## src/rtl/sc_io_pkg.sv

```systemverilog
// Shared constants and helpers for the sc_computer input-port block:
// register offsets within the I/O page, press-count width/saturation,
// and the address decoder used by the top level.
package sc_io_pkg;

    localparam logic [4:0] SC_IO_SW_OFF   = 5'h00;
    localparam logic [4:0] SC_IO_KEY_OFF  = 5'h04;
    localparam logic [4:0] SC_IO_EVT_OFF  = 5'h08;
    localparam logic [4:0] SC_IO_CNT_OFF  = 5'h0C;
    localparam logic [4:0] SC_IO_MASK_OFF = 5'h10;

    localparam int                    SC_IO_CNT_W   = 16;
    localparam logic [SC_IO_CNT_W-1:0] SC_IO_CNT_SAT = '1;

    typedef enum logic [2:0] {
        REG_SW,
        REG_KEY,
        REG_EVT,
        REG_CNT,
        REG_MASK,
        REG_NONE
    } reg_sel_e;

    // Word-aligned decode: the two byte-select bits never affect the target.
    function automatic reg_sel_e decode_addr(input logic [4:0] addr);
        logic [4:0] word;
        word = {addr[4:2], 2'b00};
        case (word)
            SC_IO_SW_OFF:   return REG_SW;
            SC_IO_KEY_OFF:  return REG_KEY;
            SC_IO_EVT_OFF:  return REG_EVT;
            SC_IO_CNT_OFF:  return REG_CNT;
            SC_IO_MASK_OFF: return REG_MASK;
            default:        return REG_NONE;
        endcase
    endfunction

    // Adds a small press increment and clamps at the all-ones value.
    function automatic logic [SC_IO_CNT_W-1:0] sat_add(
        input logic [SC_IO_CNT_W-1:0] base,
        input logic [3:0]             inc
    );
        logic [SC_IO_CNT_W:0] sum;
        sum = {1'b0, base} + {{(SC_IO_CNT_W-3){1'b0}}, inc};
        return sum[SC_IO_CNT_W] ? SC_IO_CNT_SAT : sum[SC_IO_CNT_W-1:0];
    endfunction

endpackage

```

## src/rtl/sc_io_debounce.sv

```systemverilog
// One-bit two-flop synchronizer followed by a stability counter. The
// stable level only follows the synchronized input after it has differed
// from stable for DEBOUNCE_CYCLES consecutive edges. 'change' is high in
// the cycle whose closing edge flips 'stable'.
module sc_io_debounce #(
    parameter int   DEBOUNCE_CYCLES = 1000000,
    parameter logic RESET_VAL       = 1'b0
) (
    input  logic clock,
    input  logic reset,
    input  logic raw,
    output logic stable,
    output logic change
);

    localparam int               CNT_W   = $clog2(DEBOUNCE_CYCLES);
    localparam logic [CNT_W-1:0] CNT_MAX = CNT_W'(DEBOUNCE_CYCLES - 1);

    logic             sync1;
    logic             sync2;
    logic [CNT_W-1:0] cnt;

    assign change = (sync2 != stable) && (cnt == CNT_MAX);

    // Two-flop synchronizer for the asynchronous raw input.
    always_ff @(posedge clock or posedge reset) begin
        // NOTE: sequential state uses non-blocking assignments so every flop
        // samples pre-edge values regardless of statement order.
        if (reset) begin
            sync1 <= RESET_VAL;
            sync2 <= RESET_VAL;
        end else begin
            sync1 <= raw;
            sync2 <= sync1;
        end
    end

    // Stability counter: any return to the stable level restarts the count.
    always_ff @(posedge clock or posedge reset) begin
        if (reset) begin
            cnt    <= '0;
            stable <= RESET_VAL;
        end else if (sync2 == stable) begin
            cnt <= '0;
        end else if (change) begin
            stable <= sync2;
            cnt    <= '0;
        end else begin
            cnt <= cnt + CNT_W'(1);
        end
    end

endmodule

```

## src/rtl/sc_io_input_port.sv

```systemverilog
// Memory-mapped input responder for the sc_computer I/O page: debounced
// switches and active-low keys, sticky key-press events, a saturating
// press counter, and registered one-cycle-latency read data.
// Optional build macro SC_IO_INPUT_IRQ_EN adds the MASK register at 0x10
// and a registered level interrupt; without it irq is tied low.
module sc_io_input_port
    import sc_io_pkg::*;
#(
    parameter int DEBOUNCE_CYCLES = 1000000,
    parameter int NUM_SW          = 10,
    parameter int NUM_KEY         = 3
) (
    input  logic              clock,
    input  logic              reset,
    input  logic [NUM_SW-1:0] sw,
    input  logic [NUM_KEY-1:0] key,
    input  logic              io_sel,
    input  logic              io_rd,
    input  logic              io_wr,
    input  logic [4:0]        io_addr,
    input  logic [31:0]       io_wdata,
    output logic [31:0]       io_rdata,
    output logic              io_rvalid,
    output logic              irq
);

    logic [NUM_SW-1:0]      sw_stable;
    logic [NUM_SW-1:0]      sw_change_unused;   // switches raise no events
    logic [NUM_KEY-1:0]     key_stable;
    logic [NUM_KEY-1:0]     key_change;
    logic [NUM_KEY-1:0]     kp;
    logic [NUM_KEY-1:0]     press;
    logic [3:0]             press_cnt;
    logic [NUM_KEY-1:0]     evt;
    logic [NUM_KEY-1:0]     w1c;
    logic [SC_IO_CNT_W-1:0] count;
    logic [31:0]            rd_mux;
    logic                   wr_en;
    logic                   rd_en;
    reg_sel_e               addr_sel;
    logic                   unused_wdata;

`ifdef SC_IO_INPUT_IRQ_EN
    logic [NUM_KEY-1:0]     mask;
`endif

    for (genvar i = 0; i < NUM_SW; i++) begin : g_sw
        sc_io_debounce #(
            .DEBOUNCE_CYCLES (DEBOUNCE_CYCLES),
            .RESET_VAL       (1'b0)
        ) u_db (
            .clock  (clock),
            .reset  (reset),
            .raw    (sw[i]),
            .stable (sw_stable[i]),
            .change (sw_change_unused[i])
        );
    end

    for (genvar i = 0; i < NUM_KEY; i++) begin : g_key
        sc_io_debounce #(
            .DEBOUNCE_CYCLES (DEBOUNCE_CYCLES),
            .RESET_VAL       (1'b1)
        ) u_db (
            .clock  (clock),
            .reset  (reset),
            .raw    (key[i]),
            .stable (key_stable[i]),
            .change (key_change[i])
        );
    end

    // A press is a stable-level flip while the key is currently released.
    assign kp           = ~key_stable;
    assign press        = key_change & key_stable;
    assign wr_en        = io_sel & io_wr;
    assign rd_en        = io_sel & io_rd;
    assign addr_sel     = decode_addr(io_addr);
    assign w1c          = (wr_en && addr_sel == REG_EVT) ? io_wdata[NUM_KEY-1:0] : '0;
    assign unused_wdata = ^io_wdata[31:NUM_KEY];

    // Number of keys whose press lands on this edge.
    always_comb begin
        // NOTE: combinational outputs get a default first so no path can
        // leave them unassigned and infer a latch.
        press_cnt = '0;
        for (int i = 0; i < NUM_KEY; i++) begin
            press_cnt = press_cnt + 4'(press[i]);
        end
    end

    // Read-data multiplexer over the current (pre-edge) register values.
    always_comb begin
        rd_mux = '0;
        case (addr_sel)
            REG_SW:   rd_mux = 32'(sw_stable);
            REG_KEY:  rd_mux = 32'(kp);
            REG_EVT:  rd_mux = 32'(evt);
            REG_CNT:  rd_mux = 32'(count);
`ifdef SC_IO_INPUT_IRQ_EN
            REG_MASK: rd_mux = 32'(mask);
`endif
            default:  rd_mux = '0;
        endcase
    end

    // Sticky press events; a new press beats a same-cycle clear.
    always_ff @(posedge clock or posedge reset) begin
        if (reset) begin
            evt <= '0;
        end else begin
            evt <= (evt & ~w1c) | press;
        end
    end

    // Saturating press counter; a software write zeroes it and wins.
    always_ff @(posedge clock or posedge reset) begin
        if (reset) begin
            count <= '0;
        end else if (wr_en && addr_sel == REG_CNT) begin
            count <= '0;
        end else if (|press) begin
            count <= sat_add(count, press_cnt);
        end
    end

    // Registered read port: data held between reads, valid pulses once.
    always_ff @(posedge clock or posedge reset) begin
        if (reset) begin
            io_rdata  <= '0;
            io_rvalid <= 1'b0;
        end else begin
            io_rvalid <= rd_en;
            if (rd_en) begin
                io_rdata <= rd_mux;
            end
        end
    end

`ifdef SC_IO_INPUT_IRQ_EN
    // Interrupt mask register, writable by software.
    always_ff @(posedge clock or posedge reset) begin
        if (reset) begin
            mask <= '0;
        end else if (wr_en && addr_sel == REG_MASK) begin
            mask <= io_wdata[NUM_KEY-1:0];
        end
    end

    // Level interrupt, one edge behind the masked event state.
    always_ff @(posedge clock or posedge reset) begin
        if (reset) begin
            irq <= 1'b0;
        end else begin
            irq <= |(evt & mask);
        end
    end
`else
    assign irq = 1'b0;
`endif

endmodule

```

## config.mk

```make
export PLATFORM = ihp-sg13g2
export DESIGN_NAME = sc_io_input_port
export DESIGN_NICKNAME = d
export VERILOG_FILES = /design/src/rtl/sc_io_pkg.sv /design/src/rtl/sc_io_debounce.sv /design/src/rtl/sc_io_input_port.sv
export SDC_FILE = /design/constraint.sdc
export NUM_CORES = 1
export LEC_CHECK = 0
export BUFFER_PORTS_ARGS = -buffer_cell sg13g2_buf_1
export CAP_MARGIN = 20
export CORE_ASPECT_RATIO = 1.25
export CORE_MARGIN = 25
export CORE_UTILIZATION = 47
export DETAILED_ROUTE_END_ITERATION = 7
export PLACE_DENSITY = 0.66
export SLEW_MARGIN = 20
export SYNTH_ARGS = -nofsm -noshare
export SYNTH_HDL_FRONTEND = slang
export SYNTH_SLANG_ARGS = --single-unit
```

## constraint.sdc

```tcl
create_clock -name clock -period 7.4 [get_ports clock]
set_input_delay 0.74 -clock clock [delete_from_list [all_inputs] [get_ports clock]]
set_output_delay 0.74 -clock clock [all_outputs]
set_load 0.005 [all_outputs]
```

==> flow_metrics.py, run 1 <==
metrics = {
    "status": {
        "outcome": "complete, no violations",
    },
    "synthesis": {
        "ys_ff_latch": 335,
        "yosys_warnings": 1,
        "synth.area.top_cells": "dfrbpq_1 57%, nor2_1 7.5%, xnor2_1 7.3%",
        "synth_flop_cell": "dfrbpq_1",
        "synth-seq-area-share_pct": 57.2,
        "synth_commonest_cells": "335 x dfrbpq_1, 296 x nor2_1, 144 x xnor2_1",
        "postSynthAreaPerCell_um2": 18.4,
        "synth_area_leader_cell": "dfrbpq_1",
        "yosysMostFrequentCell": "dfrbpq_1",
        "syn-instance-count": 1564,
        "netlist.area_leader.share_pct": 57.2,
        "ys_types": 35,
        "netlist_area_mm2": 0.0287,
    },
    "drt": {
        "wl_metal3_um": 16200,
        "drt.antenna.violating_nets": 0,
        "wl_metal2_um": 23300,
        "drt_iter0_drc": 487,
        "dr.pass1.iters": 4,
        "routedWlPerCell_um": 24.0,
        "top_layer_used": "Metal4",
        "wl_um": 40000,
        "vias": 10400,
        "vias_per_cell": 6.22,
        "dr_wl_metal4_um": 563,
        "drc": 0,
    },
    "clock_network": {
        "root_buffer": "buf_8",
        "worstSkewPairLatency_ns": 0.33,
        "cts_resized": 0,
        "htree_levels": 3,
        "clkTransAtPathRegs_ns": 0.03,
        "cts.sinks": 335,
        "cts_tree": "done",
        "numCtsBuffers": 51,
        "postCtsSetupBuffers": 0,
        "cts_hold_buf": 0,
        "clockBufferDepth": 3,
    },
    "critical_path": {
        "end_kind": "asynchronous set/reset pin",
        "start_kind": "primary input",
        "crit_path_frequent_cell": "buf_1",
        "path_class": "primary input to asynchronous set/reset pin",
        "arrival_ns": 2.35,
        "path_max_fanout": 8,
        "critPathRequiredTime_ns": 7.54,
        "max_stage_delay_ns": 0.26,
        "critPathTopFamily": "buffers and inverters",
        "cp_slowest_cell": "buf_1",
        "path_buf_inv": 8,
        "path_cells": "buf_1 -> inv_1 -> buf_1 -> buf_1 -> buf_1 -> buf_1 -> buf_1 -> buf_1",
    },
    "sta": {
        "setup_tns_ns": 0,
        "max_slew_margin_pct": 75.4,
        "fmax_mhz": 452,
        "hold_violations": 0,
        "tightest_slew_ns": 0.616,
        "rsz0062_at_grt": "false",
        "drv_slew": 0,
        "skew_ns": 0.00939,
        "finalCritPeriodShare_pct": 29.9,
        "drv_fanout": 0,
        "final-setup-viol-count": 0,
        "post-route-min-period_ns": 2.21,
    },
    "die": {
        "num_io_pins": 89,
        "die_x_um": 271,
        "rows": 72,
        "dieArea_mm2": 0.0884,
        "taps": 0,
        "core_mm2": 0.0600,
        "start_util_pct": 47.9,
        "die_y_um": 326,
    },
    "layout": {
        "utilization_pct": 52.2,
        "drive_gt1_share_pct": 4.45,
        "diodes": 0,
        "area_growth_pct": 8.97,
        "nets": 1714,
    },
    "power": {
        "p_int_w": 0.00355,
        "ir_worst_vdd_mv": 2.04,
        "power-per-cell-area_mw_per_mm2": 133,
        "p_clk_share_pct": 37.1,
        "power.switching_w": 0.000601,
        "comb_power_share_pct": 2.2,
        "leakage_nw": 1960,
        "seqPwrFrac_pct": 60.7,
        "swShare_pct": 14.4,
    },
    "min_path": {
        "hold_path_class": "flip-flop to flip-flop",
    },
    "job": {
        "maxCapViolCount": 0,
    },
    "placement": {
        "port-buffer-count": 40,
        "gp_congestion": 0.474,
        "place_hpwl_um": 29100,
    },
    "grt": {
        "gr-total-overflow": 0,
        "grt_pass1_wl_um": 66200,
        "grt_max_degree": 9,
        "antenna_found_initial": 0,
        "grt_use_total_pct": 6.01,
        "grt_pass1_vias": 10800,
    },
}
==> registers in the layout (all words and copies together), names as in the netlist <==
| register | cells |
|---|---|
| g_sw.u_db.cnt | 200 |
| g_key.u_db.cnt | 60 |
| count | 16 |
| io_rdata | 16 |
| g_sw.u_db.stable | 10 |
| g_sw.u_db.sync1 | 10 |
| g_sw.u_db.sync2 | 10 |
| evt | 3 |
| g_key.u_db.stable | 3 |
| g_key.u_db.sync1 | 3 |
| g_key.u_db.sync2 | 3 |
| io_rvalid | 1 |
==> layout make-up <==
| class | count | area, µm² |
|---|---|---|
| fill | 3218 | 28700 |
| sequential | 335 | 16400 |
| multi-input combinational | 1065 | 11100 |
| clock buffer | 57 | 2390 |
| timing repair buffer | 120 | 871 |
| inverter | 69 | 376 |
| tie | 17 | 123 |
| clock inverter | 1 | 5.44 |
==> power by group through the flow <==
stage	Combinational [W]	Sequential (W)	Clock (W)
finish	0.0000911	0.00252	0.00154
global route	0.000104	0.00253	0.00163
CTS	0.0000927	0.00252	0.00157
detailed placement	0.0000921	0.00254	0
global placement	0.0000899	0.00254	0
floorplan	0.0000657	0.00258	0
==> cells in the final DEF (no fill, tap or decap), drive strengths merged <==
master and instances:
dfrbpq 335, nor2 301, buf 177, xnor2 144
nand2 125, xor2 113, inv 70, nand3 58
nand4 48, and4 43, nor4 33, and2 27
o21ai 27, nor3 25, a21oi 23, and3 21
nand2b 17, tielo 17, mux2 14, a22oi 11
nor2b 9, or2 9, or4 8, a21o 4
mux4 3, a221oi 2
==> worst reg2reg max path: cells and delay by family (launching register included) <==
family | cells | stage delay, ns
AOI/OAI and AO/OA | 2 | 0.21
buffers and inverters | 2 | 0.36
DFF | 1 | 0.21
and+or+nand+nor | 6 | 1.28
==> final timing paths <==
| kind | startpoint | end | slack (ns) | depth (start not counted) |
|---|---|---|---|---|
| min reg2reg | g_sw[0].u_db.sync1$_DFF_PP0_ | g_sw[0].u_db.sync2$_DFF_PP0_ | 0.19 | 0 |
| min | g_sw[0].u_db.sync1$_DFF_PP0_ | g_sw[0].u_db.sync2$_DFF_PP0_ | 0.19 | 0 |
| min in group asynchronous | reset | g_sw[5].u_db.cnt[0]$_DFF_PP0_ | 0.88 | 3 |
| max in group clock | g_key[2].u_db.cnt[10]$_DFF_PP0_ | count[12]$_DFFE_PP0P_ | 5.21 | 10 |
| max reg2reg | g_key[2].u_db.cnt[10]$_DFF_PP0_ | count[12]$_DFFE_PP0P_ | 5.21 | 10 |
| max | reset | g_sw[8].u_db.cnt[2]$_DFF_PP0_ | 5.19 | 8 |
==> metrics by stage <==
stage	hold slack, ns	area (µm²)	setup WS (ns)	std cells	power (W)
6_report	0.189	31300	5.19	1664	0.00416
5_1_grt	0.191	31300	5.02	1664	0.00426
2_1_floorplan	0.184	28800	0.809	1580	0.00264
3_3_place_gp	0.185	28900	4.82	1606	0.00263
3_5_place_dp	0.184	28900	4.77	1606	0.00263
4_1_cts	0.187	31300	5.12	1664	0.00418
==> routing by layer <==
| layer | vias to the layer above | track usage [%] |
|---|---|---|
| Metal4 | 0 | 0 |
| Metal5 | - | 0 |
| Metal1 | 5572 | - |
| Metal2 | 4670 | 16.1 |
| Metal3 | 112 | 8.68 |
==> cell families after synthesis <==
| logic type | Yosys count | share of synthesized area [%] |
|---|---|---|
| simple gates | 724 | 22.1 |
| flops | 335 | 57.2 |
| xor+xnor | 257 | 13.0 |
| buf+inv | 163 | 4.12 |
| compound gates | 67 | 2.29 |
| mux | 17 | 1.28 |
| other cells | 1 | 0.0253 |
No activity file was read; power rests on OpenSTA's default activity.
==> run 2, diff against run 1 <==
--- a/config.mk
+++ b/config.mk
@@ -5,13 +5,14 @@
 export SDC_FILE = /design/constraint.sdc
 export NUM_CORES = 1
 export LEC_CHECK = 0
+export ABC_AREA = 1
 export BUFFER_PORTS_ARGS = -buffer_cell sg13g2_buf_1
 export CAP_MARGIN = 20
 export CORE_ASPECT_RATIO = 1.25
 export CORE_MARGIN = 25
 export CORE_UTILIZATION = 47
 export DETAILED_ROUTE_END_ITERATION = 7
-export PLACE_DENSITY = 0.66
+export PLACE_DENSITY = 0.69
 export SLEW_MARGIN = 20
 export SYNTH_ARGS = -nofsm -noshare
 export SYNTH_HDL_FRONTEND = slang
==> constraint.sdc (replaced) <==
create_clock -name clock -period 1.9 [get_ports clock]
set_input_delay 0.19 -clock clock [delete_from_list [all_inputs] [get_ports clock]]
set_output_delay 0.19 -clock clock [all_outputs]
set_load 0.005 [all_outputs]
==> run 2 against run 1 <==
The run now ends with negative setup slack unresolved. Via count increased by 29%. Setup slack lost 5.6 ns. Final cell count grew 43%. Count of clock-buffer cells in the layout stayed put. Critical endpoint is now count[1]$_DFFE_PP0P_. Largest cell class unchanged. Largest power group unchanged.
==> flow_metrics.py, run 2 <==
metrics = {
    "status": {
        "outcome": "finished, violations left",
        "violations": "negative setup slack",
    },
    "placement": {
        "dp_cells": 2106,
        "place_hpwl_um": 33400,
        "port-buffer-count": 40,
        "gp_congestion": 0.483,
        "placed_area_mm2": 0.0307,
    },
    "sta": {
        "final-setup-viol-count": 24,
        "max_slew_margin_pct": 80.9,
        "finalCritPeriodShare_pct": 123,
        "drv_slew": 0,
        "tightest_slew_ns": 0.479,
        "timing.hold.ws_ns": 0.152,
        "post-route-min-period_ns": 2.33,
        "drv_fanout": 0,
        "skew_ns": 0.00921,
        "rsz0062_at_grt": "true",
        "fmax_mhz": 428,
        "hold_violations": 0,
        "fin_ws_ns": -0.434,
    },
    "layout": {
        "reg_top3": "g_sw.u_db.cnt x200, g_key.u_db.cnt x60",
        "regArea_mm2": 0.0165,
        "n_fill_cell": 2914,
        "area_growth_pct": 29.4,
        "drive_gt1_share_pct": 21.1,
        "nets": 2434,
        "multi_input_area_mm2": 0.0106,
        "diodes": 0,
        "final_cells": 2384,
        "regMostFlops": "g_sw.u_db.cnt",
        "final_cell_mix": "573 x buf_1, 310 x dfrbpq_1, 275 x nor2_1",
        "final_common_cell": "buf_1",
        "stdcell_area_mm2": 0.0360,
        "largest_reg_flops": 200,
    },
    "grt": {
        "grt_pass1_wl_um": 79600,
        "grt_use_total_pct": 7.35,
        "antenna_found_initial": 0,
        "grt_max_degree": 9,
        "grtUsagemetal2_pct": 20.2,
        "top_usage_layer": "Metal2",
        "metal4_usage_pct": 0.250,
        "grtUsagemetal3_pct": 10.1,
        "gr-total-overflow": 0,
        "grt_pass1_vias": 13300,
    },
    "drt": {
        "wl_um": 49600,
        "routedWlPerCell_um": 20.8,
        "vias_per_cell": 5.60,
        "drt_iter0_drc": 712,
        "wl_metal3_um": 18500,
        "wl_metal2_um": 29300,
        "dr_wl_metal4_um": 1750,
        "drc": 0,
        "vias": 13400,
        "dr.pass1.iters": 4,
        "drt.antenna.violating_nets": 0,
    },
    "synthesis": {
        "postSynthAreaPerCell_um2": 16.0,
        "netlist_area_mm2": 0.0278,
        "synth-seq-area-share_pct": 59.0,
        "yosysMostFrequentCell": "dfrbpq_1",
        "synth_flop_cell": "dfrbpq_1",
        "synth_commonest_cells": "335 x dfrbpq_1, 323 x nor2_1, 272 x nor3_1",
        "ys_types": 35,
        "syn-instance-count": 1734,
        "netlist.area_leader.share_pct": 59.0,
        "yosys_warnings": 1,
        "synth_area_leader_cell": "dfrbpq_1",
        "ys_ff_latch": 335,
        "synth.area.top_cells": "dfrbpq_1 59%, nor3_1 8.9%, nor2_1 8.4%",
    },
    "power": {
        "ir_worst_vdd_mv": 6.60,
        "leakage_nw": 1610,
        "power-per-cell-area_mw_per_mm2": 455,
    },
    "die": {
        "start_util_pct": 47.7,
        "num_io_pins": 89,
        "core_mm2": 0.0582,
        "taps": 0,
        "die_x_um": 268,
        "die_y_um": 322,
        "rows": 71,
        "dieArea_mm2": 0.0861,
    },
    "critical_path": {
        "end_kind": "flip-flop",
        "start_kind": "flip-flop",
        "path_buf_inv": 3,
        "path_class": "flip-flop to flip-flop",
        "path_cells": "inv_1 -> nand3_1 -> nor2_2 -> nand3_1 -> nor3_2 -> nand2_2 -> nand3_1 -> nand2_2 -> nor2b_2 -> a21oi_2 -> nor3_2 -> nand4_1 -> nor3_2 -> nand4_1 -> buf_2 -> nor3_2 -> nand3_1 -> buf_4 -> a21oi_2",
        "critPathRequiredTime_ns": 2.09,
        "max_stage_delay_ns": 0.17,
        "cp_slowest_cell": "dfrbpq_1",
        "arrival_ns": 2.53,
        "path_max_fanout": 6,
        "critPathTopFamily": "simple AND/OR/NAND/NOR gates",
        "cp.depth": 19,
        "regToRegSetupSlack_ns": -0.43,
        "reg2reg_depth": 19,
    },
    "clock_network": {
        "cts_tree": "done",
        "root_buffer": "buf_8",
        "cts.sinks": 335,
        "htree_levels": 3,
        "worstSkewPairLatency_ns": 0.33,
        "clkTransAtPathRegs_ns": 0.03,
        "clockBufferDepth": 3,
        "numCtsBuffers": 51,
    },
    "min_path": {
        "hold_depth": 4,
        "hold_path_class": "primary input to flip-flop",
    },
    "job": {
        "maxCapViolCount": 0,
    },
}
## run 2: cell count changes in the layout (fill, tap and decap cells not counted), sizes merged, moves of 32 or more
| cell | previous run | this run |
|---|---|---|
| and4 | 43 | 2 |
| buf | 177 | 663 |
| inv | 70 | 270 |
| nand2 | 125 | 222 |
| nor2 | 301 | 333 |
| nor3 | 25 | 275 |
| xnor2 | 144 | 19 |
| xor2 | 113 | 12 |
## run 2: final cells by class
type / count / share of cell area, %
flip-flops and latches: 335 / 45.7
repair buffers: 619 / 13.3
tie cells: 17 / 0.343
clock buffers: 57 / 6.64
clock inverters: 1 / 0.0151
inverters: 269 / 4.51
multi-input cells: 1086 / 29.4
## run 2: path summary, 6_finish.rpt
path                                            startpoint                         endpoint
hold / removal                                 io_wdata[0]                 evt[0]$_DFF_PP0_
min in group asynchronous                            reset  g_sw[9].u_db.stable$_DFFE_PP0P_
hold reg to reg               g_sw[2].u_db.sync1$_DFF_PP0_     g_sw[2].u_db.sync2$_DFF_PP0_
setup reg to reg           g_key[1].u_db.cnt[15]$_DFF_PP0_             count[1]$_DFFE_PP0P_
setup / recovery           g_key[1].u_db.cnt[15]$_DFF_PP0_             count[1]$_DFFE_PP0P_
max in group asynchronous                            reset  g_key[0].u_db.cnt[11]$_DFF_PP0_
## run 2: power breakdown
group / internal (W) / total [W] / switching, W
Combinational: 0.000183 / 0.000499 / 0.000316
Sequential: 0.00976 / 0.00985 / 0.0000956
Clock: 0.00400 / 0.00603 / 0.00203
Total: 0.0139 / 0.0164 / 0.00245
## run 2: tightest hold or removal path, stage by stage
cell     delay (ns)
buf_1          0.06
inv_1          0.04
o21ai_1        0.08
nand2_1        0.05
## run 2: kinds of logic after synthesis
group | after synthesis | synth area share (%)
AOI/OAI and AO/OA | 58 | 2.28
buffers and inverters | 312 | 6.59
and+or+nand+nor | 985 | 29.7
xor gates and xnor gates | 31 | 1.62
DFF | 335 | 59.0
other | 1 | 0.0261
muxes | 12 | 0.783
## run 2: through the flow
stage / worst slack (ns) / total power, W / util [%] / setup TNS (ns)
floorplan: -0.307 / 0.0102 / - / -4.18
CTS: -0.275 / 0.0164 / 59.8 / -5.35
global placement: -0.202 / 0.0103 / 52.7 / -3.35
detailed placement: -0.290 / 0.0103 / 52.7 / -4.99
finish: -0.434 / 0.0164 / 61.8 / -7.43
global route: -0.556 / 0.0168 / 61.8 / -12.50
## run 2: timing repair
item,in CTS,in global routing
gates resized for setup,93,249
hold buffers,13,0
pin swaps,39,84
setup endpoints to repair,37,93
hold endpoints to repair,13,0
setup buffers,161,97
## run 2: per-layer routing
| layer | up-vias | share of wire (%) |
|---|---|---|
| Metal2 | 5949 | 59 |
| Metal3 | 286 | 37 |
| Metal4 | 0 | 3.5 |
| Metal1 | 7125 | - |
| Metal5 | - | 0 |
==> run 3, diff against run 2 <==
--- a/config.mk
+++ b/config.mk
@@ -8,11 +8,13 @@
 export ABC_AREA = 1
 export BUFFER_PORTS_ARGS = -buffer_cell sg13g2_buf_1
 export CAP_MARGIN = 20
+export CELL_PAD_IN_SITES_DETAIL_PLACEMENT = 0
+export CELL_PAD_IN_SITES_GLOBAL_PLACEMENT = 2
 export CORE_ASPECT_RATIO = 1.25
 export CORE_MARGIN = 25
-export CORE_UTILIZATION = 47
+export CORE_UTILIZATION = 37
 export DETAILED_ROUTE_END_ITERATION = 7
-export PLACE_DENSITY = 0.69
+export PLACE_DENSITY_LB_ADDON = 0.1
 export SLEW_MARGIN = 20
 export SYNTH_ARGS = -nofsm -noshare
 export SYNTH_HDL_FRONTEND = slang
==> constraint.sdc (replaced) <==
create_clock -name clock -period 2.1 [get_ports clock]
set_input_delay 0.21 -clock clock [delete_from_list [all_inputs] [get_ports clock]]
set_output_delay 0.21 -clock clock [all_outputs]
set_load 0.005 [all_outputs]
==> run 3 against run 2 <==
The run still ends with negative setup slack unresolved. Register-to-register slack improved by 0.30 ns. Cell area decreased by 5.1%. Clock power decreased by 2%. Fmax increased by 4.6%. Setup slack improved by 0.30 ns. Critical path type unchanged. Largest cell class unchanged.
==> flow_metrics.py, run 3 (same netlist as run 2, synthesis figures left out) <==
metrics = {
    "clock_network": {
        "cts_tree": "done",
        "worstSkewPairLatency_ns": 0.28,
        "cts.sinks": 335,
        "clkTransAtPathRegs_ns": 0.02,
        "numCtsBuffers": 51,
        "root_buffer": "buf_16",
        "clockBufferDepth": 3,
        "htree_levels": 3,
    },
    "placement": {
        "gp_congestion": 0.473,
        "placed_area_mm2": 0.0304,
        "dp_cells": 2087,
        "place_hpwl_um": 34400,
        "port-buffer-count": 40,
    },
    "min_path": {
        "min-delay-start": "key[1]",
        "hold_end": "g_key[1].u_db.sync1$_DFF_PP1_",
        "hold_depth": 2,
        "hold_path_class": "primary input to flip-flop",
    },
    "layout": {
        "stdcell_area_mm2": 0.0342,
        "largest_reg_flops": 200,
        "drive_gt1_share_pct": 12.6,
        "final_cells": 2216,
        "area_growth_pct": 22.9,
        "diodes": 0,
        "regMostFlops": "g_sw.u_db.cnt",
        "nets": 2266,
        "final_cell_mix": "419 x buf_1, 327 x dfrbpq_1, 291 x nor2_1",
        "reg_top3": "g_sw.u_db.cnt x200, g_key.u_db.cnt x60",
        "final_common_cell": "buf_1",
    },
    "sta": {
        "rsz0062_at_grt": "true",
        "hold_violations": 0,
        "tightest_slew_ns": 0.510,
        "finalCritPeriodShare_pct": 106,
        "post-route-min-period_ns": 2.23,
        "fin_ws_ns": -0.130,
        "max_slew_margin_pct": 79.7,
        "final-setup-viol-count": 15,
        "drv_fanout": 0,
        "skew_ns": 0.00616,
        "fmax_mhz": 448,
        "drv_slew": 0,
        "timing.hold.ws_ns": 0.0454,
    },
    "power": {
        "ir_worst_vdd_mv": 6.39,
        "total_power_w": 0.0152,
        "leakage_nw": 2640,
        "power-per-cell-area_mw_per_mm2": 445,
    },
    "critical_path": {
        "cp_slowest_cell": "dfrbpq_1",
        "arrival_ns": 2.38,
        "rr_startpoint": "g_key[0].u_db.cnt[0]$_DFF_PP0_",
        "end_kind": "flip-flop",
        "max_stage_delay_ns": 0.18,
        "crit_path_frequent_cell": "nand2_2",
        "rr_endpoint": "count[4]$_DFFE_PP0P_",
        "reg2reg_depth": 21,
        "path_max_fanout": 8,
        "start_kind": "flip-flop",
        "path_class": "flip-flop to flip-flop",
        "regToRegSetupSlack_ns": -0.13,
        "critPathRequiredTime_ns": 2.25,
        "path_cells": "nand3_1 -> nor2b_2 -> nand2_2 -> nor2b_1 -> buf_2 -> nand3_1 -> nand2_2 -> nand2_2 -> nand2_2 -> nand2_2 -> nor2b_2 -> a21oi_2 -> nor3_2 -> nand4_1 -> nor3_2 -> nand4_1 -> nor3_2 -> nand3_1 -> buf_2 -> buf_8 -> a21oi_2",
    },
    "status": {
        "outcome": "finished, violations left",
        "violations": "negative setup slack",
    },
    "die": {
        "rows": 80,
        "core_mm2": 0.0739,
        "die_x_um": 295,
        "die_y_um": 356,
        "start_util_pct": 37.6,
        "dieArea_mm2": 0.105,
        "num_io_pins": 89,
        "taps": 0,
    },
    "grt": {
        "gr-total-overflow": 0,
        "grt_use_total_pct": 5.87,
        "grt_max_degree": 9,
        "grt_pass1_wl_um": 76400,
        "grt_pass1_vias": 12900,
        "antenna_found_initial": 0,
    },
    "drt": {
        "dr.pass1.iters": 5,
        "wl_um": 46400,
        "drt_iter0_drc": 394,
        "vias": 12000,
        "drc": 0,
        "drt.antenna.violating_nets": 0,
        "vias_per_cell": 5.40,
        "routedWlPerCell_um": 20.9,
    },
    "job": {
        "maxCapViolCount": 0,
    },
}
run 3: worst max-delay path by stage:
stage	cells after the start	startpoint	slack, ns	to
finish	21	g_key[0].u_db.cnt[0]$_DFF_PP0_	-0.13	count[4]$_DFFE_PP0P_
global route	21	g_key[1].u_db.cnt[15]$_DFF_PP0_	-0.37	count[9]$_DFFE_PP0P_
CTS	21	g_key[0].u_db.cnt[1]$_DFF_PP0_	-0.1	count[4]$_DFFE_PP0P_
detailed placement	20	g_key[0].u_db.cnt[1]$_DFF_PP0_	-0.15	count[0]$_DFFE_PP0P_
global placement	20	g_key[0].u_db.cnt[1]$_DFF_PP0_	-0.11	count[0]$_DFFE_PP0P_
floorplan	19	g_key[1].u_db.stable$_DFFE_PP1P_	-0.11	count[10]$_DFFE_PP0P_
run 3: final cells by class:
class                      instances  area [µm²]
inverter                         269        1510
tie                               17         123
sequential                       335       16400
clock inverter                     1        5.44
timing repair buffer             451        3470
clock buffer                      57        2590
multi-input combinational       1086       10000
fill                            4452       39700
run 3: repair_timing:
| item | in CTS | in global routing |
|---|---|---|
| hold endpoints to repair | 12 | 0 |
| hold buffers | 12 | 0 |
| endpoints found under the setup margin | 18 | 67 |
| gates resized for setup | 8 | 144 |
| pin swaps | 1 | 21 |
| setup buffers | 37 | 25 |
run 3: metrics by stage:
stage,util [%],setup slack [ns],TNS [ns]
after floorplan,-,-0.107,-1.18
after global placement,41.1,-0.109,-1.36
after detailed placement,41.1,-0.153,-1.84
after CTS,45.3,-0.0968,-1.02
after global routing,46.2,-0.366,-5.59
final,46.2,-0.130,-1.55
run 3: where the power goes:
part / switching, W / total (W) / internal [W]
Sequential: 0.0000722 / 0.00889 / 0.00882
Combinational: 0.000264 / 0.000410 / 0.000146
Clock: 0.00194 / 0.00589 / 0.00394
Total: 0.00228 / 0.0152 / 0.0129
run 3: worst max-delay path: cells and delay by family, from the launching register on:
family | cells | cell delay [ns]
buffers and inverters | 3 | 0.31
AND/OR/NAND/NOR | 16 | 1.50
AO/OA/AOI/OAI | 2 | 0.13
flip-flops | 1 | 0.18
run 3: layer usage:
metal,GRT usage [%],wire [µm],vias to the layer above
Metal1,-,-,6812
Metal4,0.00405,285,0
Metal5,0,0,-
Metal3,9.72,20600,68
Metal2,14.1,25500,5096
